[config.mk]
export PLATFORM = ihp-sg13g2
export DESIGN_NAME = dr_split_injector
export DESIGN_NICKNAME = d
export VERILOG_FILES = /design/src/rtl/dr_split_injector.sv
export SDC_FILE = /design/constraint.sdc
export NUM_CORES = 1
export LEC_CHECK = 0
export BUFFER_PORTS_ARGS = -buffer_cell sg13g2_buf_2
export CORE_MARGIN = 20
export CORE_UTILIZATION = 55
export DETAILED_ROUTE_END_ITERATION = 10
export HOLD_SLACK_MARGIN = 0.05
export PLACE_DENSITY_LB_ADDON = 0.2
export REMOVE_ABC_BUFFERS = 1
export SLEW_MARGIN = 20
export SYNTH_ARGS = -nofsm -noshare
export SYNTH_HDL_FRONTEND = slang
export SYNTH_SLANG_ARGS = --single-unit
[constraint.sdc]
create_clock -name clk -period 1.66 [get_ports clk]
set_input_delay 0.166 -clock clk [delete_from_list [all_inputs] [get_ports clk]]
set_output_delay 0.166 -clock clk [all_outputs]
set_load 0.02 [all_outputs]
[src/rtl/dr_split_injector.sv]
// ---------------------------------------------------------------------------
// dr_split_injector
//
// Clocked-to-asynchronous injector placed directly upstream of the router's
// PCHB split stage. Words arrive on a synchronous valid/ready port and are
// buffered in a small FIFO. Each word is then sent LSB-first as WIDTH
// four-phase return-to-zero dual-rail tokens on L. A matching dual-rail route
// token is sent on SELECT. The split's active-high enables Le/SELECTe act as
// the acknowledge and pass through SYNC_STAGES-deep synchronisers.
//
// Encoding: bit b -> L = {b, ~b}; dest 0 -> SELECT = 01, dest 1 -> SELECT = 10.
//
// Optional feature macro: DR_INJ_TIMEOUT_EN
//   When defined, a wait-state cycle counter sets the sticky err_timeout after
//   TIMEOUT cycles without progress. When undefined, err_timeout is always 0.
//
// Ports:
//   clk         clock
//   RESET       synchronous, active-high reset
//   in_valid    word offered
//   in_ready    FIFO can accept (registered, = !full)
//   in_data     WIDTH-bit payload
//   in_dest     route: 0 -> split output R0, 1 -> R1
//   L           dual-rail data token to split
//   Le          split data enable (high = request, low = acknowledged)
//   SELECT      dual-rail route token to split
//   SELECTe     split select enable
//   busy        FIFO non-empty or FSM not idle
//   words_sent  completed words, wraps at 16 bits
//   err_timeout sticky handshake timeout flag
// ---------------------------------------------------------------------------
module dr_split_injector #(
    parameter int WIDTH       = 8,
    parameter int DEPTH       = 4,
    parameter int SYNC_STAGES = 2,
    parameter int TIMEOUT     = 255
) (
    input  logic             clk,
    input  logic             RESET,
    input  logic             in_valid,
    output logic             in_ready,
    input  logic [WIDTH-1:0] in_data,
    input  logic             in_dest,
    output logic [1:0]       L,
    input  logic             Le,
    output logic [1:0]       SELECT,
    input  logic             SELECTe,
    output logic             busy,
    output logic [15:0]      words_sent,
    output logic             err_timeout
);

    localparam int PW = (DEPTH > 1) ? $clog2(DEPTH) : 1;
    localparam int CW = PW + 1;
    localparam int IW = (WIDTH > 1) ? $clog2(WIDTH) : 1;

    typedef enum logic [1:0] {
        IDLE     = 2'd0,
        WAIT_ACK = 2'd1,
        WAIT_REQ = 2'd2
    } state_t;

    logic [SYNC_STAGES-1:0] r_leSync;
    logic [SYNC_STAGES-1:0] r_selSync;
    logic                   w_leS;
    logic                   w_selS;

    logic [WIDTH:0]         r_mem [DEPTH];
    logic [PW-1:0]          r_wrPtr;
    logic [PW-1:0]          r_rdPtr;
    logic [CW-1:0]          r_count;
    logic [CW-1:0]          w_countNext;
    logic                   r_inReady;
    logic                   w_push;
    logic                   w_pop;
    logic [WIDTH:0]         w_head;

    state_t                 r_state;
    logic [WIDTH-1:0]       r_shift;
    logic                   r_dest;
    logic [IW-1:0]          r_bitIdx;
    logic [1:0]             r_L;
    logic [1:0]             r_select;
    logic [15:0]            r_wordsSent;
    logic                   w_advance;

    // Enables come from the asynchronous split, so both pass through
    // multi-flop synchronisers before the FSM looks at them.
    always_ff @(posedge clk) begin
        if (RESET) begin
            r_leSync  <= '0;
            r_selSync <= '0;
        end else begin
            r_leSync  <= {r_leSync[SYNC_STAGES-2:0], Le};
            r_selSync <= {r_selSync[SYNC_STAGES-2:0], SELECTe};
        end
    end

    assign w_leS  = r_leSync[SYNC_STAGES-1];
    assign w_selS = r_selSync[SYNC_STAGES-1];

    // in_ready comes from a flop, so a pop in the same cycle never frees a
    // slot for a push while full. There is no bypass: a word pushed into an
    // empty FIFO becomes poppable on the following cycle.
    assign w_push      = in_valid && r_inReady;
    assign w_pop       = (r_state == IDLE) && (r_count != '0) && w_leS && w_selS;
    assign w_countNext = r_count + CW'(w_push) - CW'(w_pop);
    assign w_head      = r_mem[r_rdPtr];

    // FIFO pointers, occupancy and the registered ready flag.
    always_ff @(posedge clk) begin
        if (RESET) begin
            r_wrPtr   <= '0;
            r_rdPtr   <= '0;
            r_count   <= '0;
            r_inReady <= 1'b1;
        end else begin
            if (w_push) r_wrPtr <= r_wrPtr + 1'b1;
            if (w_pop)  r_rdPtr <= r_rdPtr + 1'b1;
            r_count   <= w_countNext;
            r_inReady <= (w_countNext != CW'(DEPTH));
        end
    end

    // FIFO storage holds {dest, data}. It needs no reset because the pointers
    // define which entries are live.
    always_ff @(posedge clk) begin
        if (!RESET && w_push) r_mem[r_wrPtr] <= {in_dest, in_data};
    end

    // The wait states finish only when both synchronised enables agree. If
    // only one enable has moved, the rails are held.
    assign w_advance = ((r_state == WAIT_ACK) && !w_leS && !w_selS) ||
                       ((r_state == WAIT_REQ) &&  w_leS &&  w_selS);

    // Token FSM. The rails are registered here, so L/SELECT only ever move
    // between 00 and a single valid code and never glitch.
    always_ff @(posedge clk) begin
        if (RESET) begin
            r_state     <= IDLE;
            r_shift     <= '0;
            r_dest      <= 1'b0;
            r_bitIdx    <= '0;
            r_L         <= 2'b00;
            r_select    <= 2'b00;
            r_wordsSent <= '0;
        end else begin
            case (r_state)
                IDLE: begin
                    if (w_pop) begin
                        r_shift  <= w_head[WIDTH-1:0];
                        r_dest   <= w_head[WIDTH];
                        r_bitIdx <= '0;
                        r_L      <= {w_head[0], ~w_head[0]};
                        r_select <= w_head[WIDTH] ? 2'b10 : 2'b01;
                        r_state  <= WAIT_ACK;
                    end
                end
                WAIT_ACK: begin
                    if (w_advance) begin
                        r_L      <= 2'b00;
                        r_select <= 2'b00;
                        r_state  <= WAIT_REQ;
                    end
                end
                WAIT_REQ: begin
                    if (w_advance) begin
                        if (r_bitIdx == IW'(WIDTH - 1)) begin
                            r_wordsSent <= r_wordsSent + 16'd1;
                            r_state     <= IDLE;
                        end else begin
                            // The shift register keeps the current bit in
                            // position 0, so position 1 holds the next bit.
                            r_bitIdx <= r_bitIdx + 1'b1;
                            r_shift  <= r_shift >> 1;
                            r_L      <= {r_shift[1], ~r_shift[1]};
                            r_select <= r_dest ? 2'b10 : 2'b01;
                            r_state  <= WAIT_ACK;
                        end
                    end
                end
                default: begin
                    r_state  <= IDLE;
                    r_L      <= 2'b00;
                    r_select <= 2'b00;
                end
            endcase
        end
    end

`ifdef DR_INJ_TIMEOUT_EN
    localparam int TW = (TIMEOUT > 0) ? $clog2(TIMEOUT + 1) : 1;

    logic [TW-1:0] r_waitCnt;
    logic          r_errTimeout;

    // The counter restarts on every state change. It saturates at TIMEOUT so
    // a long stall cannot wrap it. The flag is only reported; the FSM keeps
    // waiting.
    always_ff @(posedge clk) begin
        if (RESET) begin
            r_waitCnt    <= '0;
            r_errTimeout <= 1'b0;
        end else begin
            if ((r_state == IDLE) || w_advance)
                r_waitCnt <= '0;
            else if (r_waitCnt != TW'(TIMEOUT))
                r_waitCnt <= r_waitCnt + 1'b1;
            if ((r_state != IDLE) && !w_advance && (r_waitCnt == TW'(TIMEOUT - 1)))
                r_errTimeout <= 1'b1;
        end
    end

    assign err_timeout = r_errTimeout;
`else
    // Without the timeout feature this is constant 0 for any legal TIMEOUT.
    assign err_timeout = (TIMEOUT < 0);
`endif

    assign in_ready   = r_inReady;
    assign L          = r_L;
    assign SELECT     = r_select;
    assign words_sent = r_wordsSent;
    assign busy       = (r_state != IDLE) || (r_count != '0);

endmodule

==> reports/results.ini, run 1 <==
[status]
status = complete, but fails checks
failed_checks = fanout limit

[clock_tree]
clkTransAtPathRegs_ps = 40
h-tree-depth = 4
cts_tree = built
clkSinkCount = 83
root_buffer = buf_4
post_cts_resized = 0
clock_path_buffers = 2
numCtsBuffers = 17
clock_latency_ps = 330

[critical_path]
arrival_ps = 1590
worstPathRequired_ps = 1870
reg2reg_setup_slack_ps = 280
critPathLaunchType = flip-flop
r2r-start = r_count[1]$_SDFF_PP0_
endpoint_kind = flip-flop
r2r_cells = 6
critical_path_class = reg2reg
regToRegEndpoint = r_shift[4]$_SDFFE_PP0P_
crit_fanout = 8

[placed_design]
io_buffers = 35
hpwlAfterDp_um = 7770
place.gp.congestion = 0.491

[global_routing]
antenna_found_initial = 0
grt_overflow_total = 0
grt_use_total_pct = 6.41
grt_pass1_vias = 2824
grt_pass1_wl_um = 17200
grt_max_degree = 17

[synth]
ys_types = 29
synth_area_mm2 = 0.00706
ys_seq_area_share_pct = 57.6
synth_area_leaders = dfrbpq_1 (58%), mux2_1 (9.5%), mux4_1 (4.9%)
synthDominantCellAreaShare_pct = 57.6
synthCells = 332
synth_warnings = 1
synth_top_cell_by_area = dfrbpq_1
ys_seq_elements = 83
ys_dominant_reg_cell = dfrbpq_1
syn_avg_cell_area_um2 = 21.3

[timing]
worst_pin_slew_ps = 396
max_freq_mhz = 727
layout_min_cycle_time_ps = 1380
timing.hold.ws_ps = 126
slew_headroom_pct = 84.2
rsz0062_at_grt = false
setup_tns_ps = 0
finalSetupViolCount = 0
hold_viol_final = 0
skew_ps = 3.63
report.final.slew_viol_count = 0
fin_crit_sh_pct = 82.9
drv_fanout = 1

[route]
firstDrtPassIters = 4
drtIter0Drc = 104
via_per_inst = 5.32
wl_per_cell_um = 20.8
antenna_left = 0
drc = 0
num_vias = 2643
drt_wl_total_um = 10300

[min_path]
worstHoldStart = RESET
min_path_cells = 3
holdPathEnd = r_mem[2][7]$_DFFE_PP_
hold_class = in2reg

[pwr]
power.total_mw = 4.75
vdd_drop_max_mv = 10.1
power.leakage_nw = 282
powerDensity_mw_per_mm2 = 549

[floorplan]
die_x_um = 153
die-area_mm2 = 0.0235
std_cell_rows = 29
io_pins = 37
coreArea_mm2 = 0.0124
initial_core_util_pct = 57.1
well_tap_count = 0
die_y_um = 153

[flow_run]
cap_violations = 0

[cells_and_area]
final_layout_size_suffix_gt1_share_pct = 11.9
areaGrowthSynthToFinish_pct = 22.5
final_cell_mix = dfrbpq_1 (83), tiehi (83), mux2_1 (37)
antenna_cells = 0
nets = 500

## sequential cells by signal, indices dropped and copies added (netlist names), 2 cells and up, named ones only
signal	cells
r_state	2
r_count	3
words_sent	16
r_selSync	2
r_leSync	2
r_rdPtr	2
r_shift	7
r_bitIdx	3
r_mem	36
SELECT	2
L	2
r_wrPtr	2
## synth_stat cells, types with 6 or more instances
| cell | number |
|---|---|
| inv_1 | 9 |
| dfrbpq_1 | 83 |
| buf_1 | 11 |
| nor2_1 | 30 |
| nor4_2 | 7 |
| o21ai_1 | 20 |
| xor2_1 | 6 |
| mux4_1 | 9 |
| nand3_1 | 8 |
| a21oi_1 | 19 |
| nand2_1 | 17 |
| nor2b_1 | 7 |
| or2_1 | 7 |
| nor4_1 | 7 |
| xnor2_1 | 15 |
| mux2_1 | 37 |
| nor3_1 | 8 |
## worst max-delay path: stages (launching register included)
cell      delay, ps
dfrbpq_1        240
nor3_1           90
nor4_1          310
a21o_1          240
buf_1           200
buf_1           120
a21oi_1          60
## how the worst max path moves through the flow
stage	cells past startpoint	to	slack [ps]	from
finish	6	r_shift[4]$_SDFFE_PP0P_	280	r_count[1]$_SDFF_PP0_
global route	6	r_shift[4]$_SDFFE_PP0P_	140	r_count[2]$_SDFF_PP0_
CTS	6	r_shift[4]$_SDFFE_PP0P_	270	r_count[1]$_SDFF_PP0_
detailed placement	6	r_shift[4]$_SDFFE_PP0P_	290	r_count[1]$_SDFF_PP0_
global placement	6	r_shift[5]$_SDFFE_PP0P_	340	r_count[1]$_SDFF_PP0_
floorplan	5	SELECT[0]$_SDFFE_PP0P_	120	r_leSync[1]$_SDFF_PP0_
## area by class of cell
cell class / count / area, um2
Clock buffer: 17 / 392
Clock inverter: 13 / 70.8
Fill cell: 561 / 3720
Inverter: 9 / 49.0
Multi-Input combinational cell: 220 / 2770
Sequential cell: 83 / 4070
Tie cell: 84 / 610
Timing Repair Buffer: 71 / 688
## power by group
part | internal [mW] | switching [mW]
logic | 0.223 | 0.135
clock network | 0.750 | 0.518
registers | 3.04 | 0.0865
## routing by layer
metal,vias up,GRT usage [%],wire [um],share of wire (%)
Metal5,-,0,0,0
Metal4,0,0,137,1.3
Metal3,29,10.1,4580,44
Metal2,1133,16.3,5630,54
Metal1,1481,-,-,-
## what timing repair did
item	CTS	global route
hold buffers	12	0
hold endpoints to repair	34	0
setup buffers	0	0
## stage by stage
step	area (um2)	utilization (%)	instances	setup slack [ps]
CTS	8650	69.9	497	274
global route	8650	69.9	497	143
finish	8650	69.9	497	284
floorplan	7500	-	396	121
detailed placement	7990	64.6	455	289
global placement	7990	64.6	455	340
## kinds of logic after synthesis
kind of cell	synth area share, %
mux	14.4
buf+inv	2.96
xor+xnor	4.32
compound gates	5.81
other cells	0.206
simple gates	14.8
flops	57.6
Note: power is estimated with default switching activity, not from simulation.
==> run 2, diff against run 1 <==
--- a/config.mk
+++ b/config.mk
@@ -7,7 +7,7 @@
 export LEC_CHECK = 0
 export BUFFER_PORTS_ARGS = -buffer_cell sg13g2_buf_2
 export CORE_MARGIN = 20
-export CORE_UTILIZATION = 55
+export CORE_UTILIZATION = 53
 export DETAILED_ROUTE_END_ITERATION = 10
 export HOLD_SLACK_MARGIN = 0.05
 export PLACE_DENSITY_LB_ADDON = 0.2
==> constraint.sdc (replaced) <==
create_clock -name clk -period 1.2 [get_ports clk]
set_input_delay 0.12 -clock clk [delete_from_list [all_inputs] [get_ports clk]]
set_output_delay 0.12 -clock clk [all_outputs]
set_load 0.02 [all_outputs]
==> reports/results.ini, run 2 (synthesis gave the netlist of run 1 again) <==
[status]
status = complete, but fails checks  ; unchanged
failed_checks = fanout limit  ; unchanged

[critical_path]
critPathLaunchType = flip-flop  ; unchanged
r2r_cells = 7  ; was 6
regToRegEndpoint = words_sent[4]$_SDFFE_PP0P_  ; was r_shift[4]$_SDFFE_PP0P_
arrival_ps = 1380  ; was 1590 ps
crit_fanout = 5  ; was 8
cpMaxStageDelayCell = nor4_2  ; was nor4_1
crit_chain = nand3_1 > buf_2 > nor4_2 > buf_2 > nand3_1 > xor2_1 > nor2_1  ; was nor3_1 > nor4_1 > a21o_1 > buf_1 > buf_1 > a21oi_1
critical_path_class = reg2reg  ; unchanged
endpoint_kind = flip-flop  ; unchanged
worstPathRequired_ps = 1420  ; was 1870 ps
cpPeakStageDelay_ps = 210  ; was 310 ps
crit_start = r_bitIdx[1]$_SDFFE_PP0P_  ; was r_count[1]$_SDFF_PP0_
reg2reg_setup_slack_ps = 40  ; was 280 ps
r2r-start = r_bitIdx[1]$_SDFFE_PP0P_  ; was r_count[1]$_SDFF_PP0_

[timing]
hold_viol_final = 0  ; unchanged
skew_ps = 4.15  ; was 3.63 ps
worst_slack_ps = 38.0  ; was 284 ps
rsz0062_at_grt = true  ; was false
drv_fanout = 1  ; unchanged
fin_crit_sh_pct = 96.8  ; was 82.9%
layout_min_cycle_time_ps = 1160  ; was 1380 ps
finalSetupViolCount = 0  ; unchanged
report.final.slew_viol_count = 0  ; unchanged
max_freq_mhz = 861  ; was 727 MHz
worst_pin_slew_ps = 284  ; was 396 ps
slew_headroom_pct = 88.7  ; was 84.2%

[global_routing]
grt_pass1_vias = 2845  ; was 2824
antenna_found_initial = 0  ; unchanged
grt_pass1_wl_um = 17500  ; was 17200 um
grt_overflow_total = 0  ; unchanged
grt_use_total_pct = 6.48  ; was 6.41%
grt_max_degree = 17  ; unchanged

[route]
wl_per_cell_um = 21.5  ; was 20.8 um
wl_metal4_um = 251  ; was 137 um
firstDrtPassIters = 4  ; unchanged
drt_wl_total_um = 11200  ; was 10300 um
top_layer_used = Metal5  ; was Metal4
drc = 0  ; unchanged
dr_wl_metal3_um = 4720  ; was 4580 um
drt-metal2-wl_um = 6170  ; was 5630 um
num_vias = 2780  ; was 2643
via_per_inst = 5.35  ; was 5.32
antenna_left = 0  ; unchanged
drtIter0Drc = 119  ; was 104

[cells_and_area]
final_common_cell = tiehi
finalInstanceArea_mm2 = 0.00895  ; was 0.00865 mm2
areaGrowthSynthToFinish_pct = 26.8  ; was 22.5%
nets = 523  ; was 500
final_layout_size_suffix_gt1_share_pct = 15.8  ; was 11.9%
largest_register_ff_count = 36  ; unchanged
post-route-util_pct = 70.9  ; was 69.9%
regMostFlops = r_mem  ; unchanged
antenna_cells = 0  ; unchanged
final_cell_mix = tiehi (83), dfrbpq_1 (80), buf_2 (41)  ; was dfrbpq_1 (83), tiehi (83), mux2_1 (37)

[min_path]
min_path_cells = 4  ; was 3
holdPathEnd = r_mem[3][8]$_DFFE_PP_  ; was r_mem[2][7]$_DFFE_PP_
worstHoldStart = in_valid  ; was RESET
hold_class = in2reg  ; unchanged

[floorplan]
die-area_mm2 = 0.0242  ; was 0.0235 mm2
die_x_um = 155  ; was 153 um
die_y_um = 155  ; was 153 um
initial_core_util_pct = 55.9  ; was 57.1%
well_tap_count = 0  ; unchanged
coreArea_mm2 = 0.0126  ; was 0.0124 mm2
std_cell_rows = 29  ; unchanged
io_pins = 37  ; unchanged

[clock_tree]
h-tree-depth = 4  ; unchanged
root_buffer = buf_4  ; unchanged
clock_path_buffers = 2  ; unchanged
clkSinkCount = 83  ; unchanged
clkTransAtPathRegs_ps = 40  ; about the same
cts_tree = built  ; unchanged
clock_latency_ps = 340  ; was 330 ps
numCtsBuffers = 17  ; unchanged

[pwr]
combPwrFrac_pct = 7.9  ; was 7.5%
pwr-share-clk_pct = 26.7  ; about the same
power_switching_mw = 1.05  ; was 740 uW
powerDensity_mw_per_mm2 = 738  ; was 549 mW/mm2
swShare_pct = 15.8  ; was 15.6%
power.leakage_nw = 278  ; was 282 nW
vdd_drop_max_mv = 8.69  ; was 10.1 mV
p_int_mw = 5.56  ; was 4.01 mW
pwr-share-seq_pct = 65.5  ; was 65.7%

[placed_design]
place.gp.congestion = 0.479  ; was 0.491
dp_slack_ps = 1.22  ; was 289 ps
io_buffers = 35  ; unchanged
hpwlAfterDp_um = 8360  ; was 7770 um
dpl_cell_area_mm2 = 0.00818  ; was 0.00799 mm2

[flow_run]
cap_violations = 0  ; unchanged

-- run 2: how the worst max path moves through the flow --
stage                                            end  slack [ps]
after floorplan               SELECT[0]$_SDFFE_PP0P_        -340
after global placement             L[1]$_SDFFE_PP0P_          20
after global routing      words_sent[4]$_SDFFE_PP0P_         -60
after detailed placement  words_sent[7]$_SDFFE_PP0P_           1
final                     words_sent[4]$_SDFFE_PP0P_          40
after CTS                 words_sent[7]$_SDFFE_PP0P_           6
-- run 2: routing by layer --
metal | vias to the layer above | global-route usage [%]
Metal3 | 51 | 10.1
Metal2 | 1204 | 16.6
Metal1 | 1523 | -
Metal4 | 2 | 0.0766
Metal5 | - | 0
-- run 2: worst max-delay path, delay by kind of cell (launching register included) --
kind	cells	cell delay, ps
AND/OR/NAND/NOR	4	460
buffers and inverters	2	270
flip-flops	1	200
XOR/XNOR	1	110
-- run 2: repair_timing --
action	CTS	global route
hold buffers	13	0
pin swaps	1	2
resized for setup	1	12
setup buffers	0	8
endpoints found under the hold margin	40	0
endpoints found under the setup margin	2	30
-- run 2: area by class of cell --
cell class / count / area, um2
Fill cell: 588 / 3680
Inverter: 9 / 49.0
Sequential cell: 83 / 4070
Clock buffer: 17 / 392
Timing Repair Buffer: 94 / 960
Multi-Input combinational cell: 220 / 2800
Clock inverter: 13 / 70.8
Tie cell: 84 / 610
-- run 2: power groups by stage --
stage               logic (mW)  registers (mW)  clock network, mW
floorplan                0.368            4.32                  0
global placement         0.467            4.35                  0
detailed placement       0.483            4.37                  0
CTS                      0.515            4.33               1.81
global route             0.563            4.34               1.90
finish                   0.519            4.32               1.76
-- run 2: per-stage QoR --
stage	cells	power (mW)	hold WS [ps]	TNS, ps
4_1_cts	512	6.65	128	0
2_1_floorplan	396	4.68	173	-15600
5_1_grt	520	6.81	116	-124
6_report	520	6.61	126	0
3_3_place_gp	469	4.81	249	0
3_5_place_dp	469	4.85	248	0
==> run 3, diff against run 2 <==
--- a/config.mk
+++ b/config.mk
@@ -7,7 +7,7 @@
 export LEC_CHECK = 0
 export BUFFER_PORTS_ARGS = -buffer_cell sg13g2_buf_2
 export CORE_MARGIN = 20
-export CORE_UTILIZATION = 53
+export CORE_UTILIZATION = 55
 export DETAILED_ROUTE_END_ITERATION = 10
 export HOLD_SLACK_MARGIN = 0.05
 export PLACE_DENSITY_LB_ADDON = 0.2
==> constraint.sdc (replaced) <==
create_clock -name clk -period 1.44 [get_ports clk]
set_input_delay 0.144 -clock clk [delete_from_list [all_inputs] [get_ports clk]]
set_output_delay 0.144 -clock clk [all_outputs]
set_load 0.02 [all_outputs]
==> reports/results.ini, run 3 (synthesis gave the netlist of run 1 again) <==
[status]
status = complete, but fails checks  ; unchanged
failed_checks = fanout limit  ; unchanged

[placed_design]
hpwlAfterDp_um = 7860  ; was 8360 um
place.gp.congestion = 0.488  ; was 0.479
io_buffers = 35  ; unchanged
dp_slack_ps = 156  ; was 1.22 ps

[floorplan]
die-area_mm2 = 0.0235  ; was 0.0242 mm2
std_cell_rows = 29  ; unchanged
io_pins = 37  ; unchanged
well_tap_count = 0  ; unchanged
coreArea_mm2 = 0.0124  ; was 0.0126 mm2
initial_core_util_pct = 57.1  ; was 55.9%
die_x_um = 153  ; was 155 um
die_y_um = 153  ; was 155 um

[critical_path]
crit_fanout = 7  ; was 5
worst-path-buf-inv = 2  ; unchanged
worstPathRequired_ps = 1650  ; was 1420 ps
arrival_ps = 1570  ; was 1380 ps
crit_chain = nand2_1 > nor4_1 > buf_1 > buf_1 > nand2_1 > xor2_1 > nor2_1  ; was nand3_1 > buf_2 > nor4_2 > buf_2 > nand3_1 > xor2_1 > nor2_1
endpoint_kind = flip-flop  ; unchanged
r2r-start = r_selSync[1]$_SDFF_PP0_  ; was r_bitIdx[1]$_SDFFE_PP0P_
reg2reg_setup_slack_ps = 80  ; was 40 ps
cpPeakStageDelay_ps = 230  ; was 210 ps
r2r_cells = 7  ; unchanged
critical_path.top_delay_family = simple AND/OR/NAND/NOR gates  ; unchanged
critical_path_class = reg2reg  ; unchanged
critPathLaunchType = flip-flop  ; unchanged
cpMaxStageDelayCell = nor4_1  ; was nor4_2

[timing]
skew_ps = 5.95  ; was 4.15 ps
hold_viol_final = 0  ; unchanged
drv_fanout = 1  ; unchanged
report.final.slew_viol_count = 0  ; unchanged
timing.hold.ws_ps = 77.1  ; was 126 ps
finalSetupViolCount = 0  ; unchanged
slew_headroom_pct = 86.7  ; was 88.7%
max_freq_mhz = 736  ; was 861 MHz
layout_min_cycle_time_ps = 1360  ; was 1160 ps
fin_crit_sh_pct = 94.3  ; was 96.8%
worst_pin_slew_ps = 332  ; was 284 ps
worst_slack_ps = 81.5  ; was 38.0 ps

[clock_tree]
cts_tree = built  ; unchanged
clkTransAtPathRegs_ps = 30  ; was 40 ps
clock_latency_ps = 340  ; about the same
numCtsBuffers = 17  ; unchanged
clock_path_buffers = 2  ; unchanged
h-tree-depth = 4  ; unchanged
root_buffer = buf_4  ; unchanged
clkSinkCount = 83  ; unchanged

[global_routing]
top_usage_layer = Metal2  ; unchanged
grt_max_degree = 17  ; unchanged
grt_pass1_wl_um = 17100  ; was 17500 um
grt_use_total_pct = 6.33  ; was 6.48%
antenna_found_initial = 0  ; unchanged
metal3_usage_pct = 10.1  ; about the same
grt_pass1_vias = 2776  ; was 2845
metal4_usage_pct = 0.117  ; was 0.0766%
grt_overflow_total = 0  ; unchanged
grt_util_metal2_pct = 15.8  ; was 16.6%

[route]
antenna_left = 0  ; unchanged
via_per_inst = 5.32  ; was 5.35
wl_per_cell_um = 21.0  ; was 21.5 um
drc = 0  ; unchanged
drt_wl_total_um = 10400  ; was 11200 um
firstDrtPassIters = 4  ; unchanged
num_vias = 2644  ; was 2780
drtIter0Drc = 127  ; was 119

[min_path]
worstHoldStart = RESET  ; was in_valid
hold_class = in2reg  ; unchanged
min_path_cells = 3  ; was 4
holdPathEnd = r_selSync[0]$_SDFF_PP0_  ; was r_mem[3][8]$_DFFE_PP_

[cells_and_area]
nets = 500  ; was 523
antenna_cells = 0  ; unchanged
final_cell_mix = dfrbpq_1 (83), tiehi (83), buf_2 (41)  ; was tiehi (83), dfrbpq_1 (80), buf_2 (41)
final_layout_size_suffix_gt1_share_pct = 13.5  ; was 15.8%
regMostFlops = r_mem  ; unchanged
areaGrowthSynthToFinish_pct = 23.0  ; was 26.8%
largest_register_ff_count = 36  ; unchanged
fillers = 552  ; was 588

[flow_run]
cap_violations = 0  ; unchanged

[pwr]
vdd_drop_max_mv = 7.49  ; was 8.69 mV
power.leakage_nw = 281  ; was 278 nW
powerDensity_mw_per_mm2 = 630  ; was 738 mW/mm2

==> run 3: worst register-to-register path, stage by stage (launching register included) <==
cell and delay, ps:
dfrbpq_1 200, nand2_1 170, nor4_1 230, buf_1 180, buf_1 180, nand2_1 100, xor2_1 110, nor2_1 70
==> run 3: worst max path at each step <==
stage,start,end,slack (ps),depth (start not counted)
floorplan,r_leSync[1]$_SDFF_PP0_,SELECT[0]$_SDFFE_PP0P_,-100,5
global placement,r_bitIdx[0]$_SDFFE_PP0P_,words_sent[15]$_SDFFE_PP0P_,180,6
detailed placement,r_bitIdx[0]$_SDFFE_PP0P_,words_sent[15]$_SDFFE_PP0P_,160,6
CTS,r_bitIdx[0]$_SDFFE_PP0P_,words_sent[13]$_SDFFE_PP0P_,140,6
global route,r_selSync[1]$_SDFF_PP0_,flip-flop,-10,7
finish,r_selSync[1]$_SDFF_PP0_,flip-flop,80,7
==> run 3: routing by layer <==
layer | vias up | wire [um]
Metal5 | - | 0
Metal4 | 0 | 108
Metal3 | 28 | 4510
Metal2 | 1135 | 5820
Metal1 | 1481 | -
==> run 3: through the flow <==
stage	TNS [ps]	area (um2)	utilization [%]	cells	total power [mW]
floorplan	-2810	7500	-	396	3.90
global placement	0	8010	64.8	455	4.01
detailed placement	0	8010	64.8	455	4.02
CTS	0	8670	70.1	497	5.51
global route	-31.2	8680	70.2	497	5.66
finish	0	8680	70.2	497	5.47
==> run 3: power breakdown <==
part / internal (mW) / switching, mW / total [mW]
sequential: 3.50 / 0.101 / 3.60
clock: 0.865 / 0.587 / 1.45
combinational: 0.258 / 0.156 / 0.415
total: 4.62 / 0.844 / 5.47
==> run 3: cell type report <==
class                   instances  area (um2)  area share (%)
inverters                       9        49.0           0.564
clock buffers                  17         392            4.51
tie cells                      84         610            7.02
clock inverters                13        70.8           0.815
flip-flops and latches         83        4070            46.8
multi-input cells             220        2780            32.0
repair buffers                 71         715            8.23
==> run 3: what timing repair did <==
action	CTS	global route
endpoints found under the hold margin	39	0
resized for setup	0	1
hold buffers	12	0
setup buffers	0	0
endpoints found under the setup margin	0	2
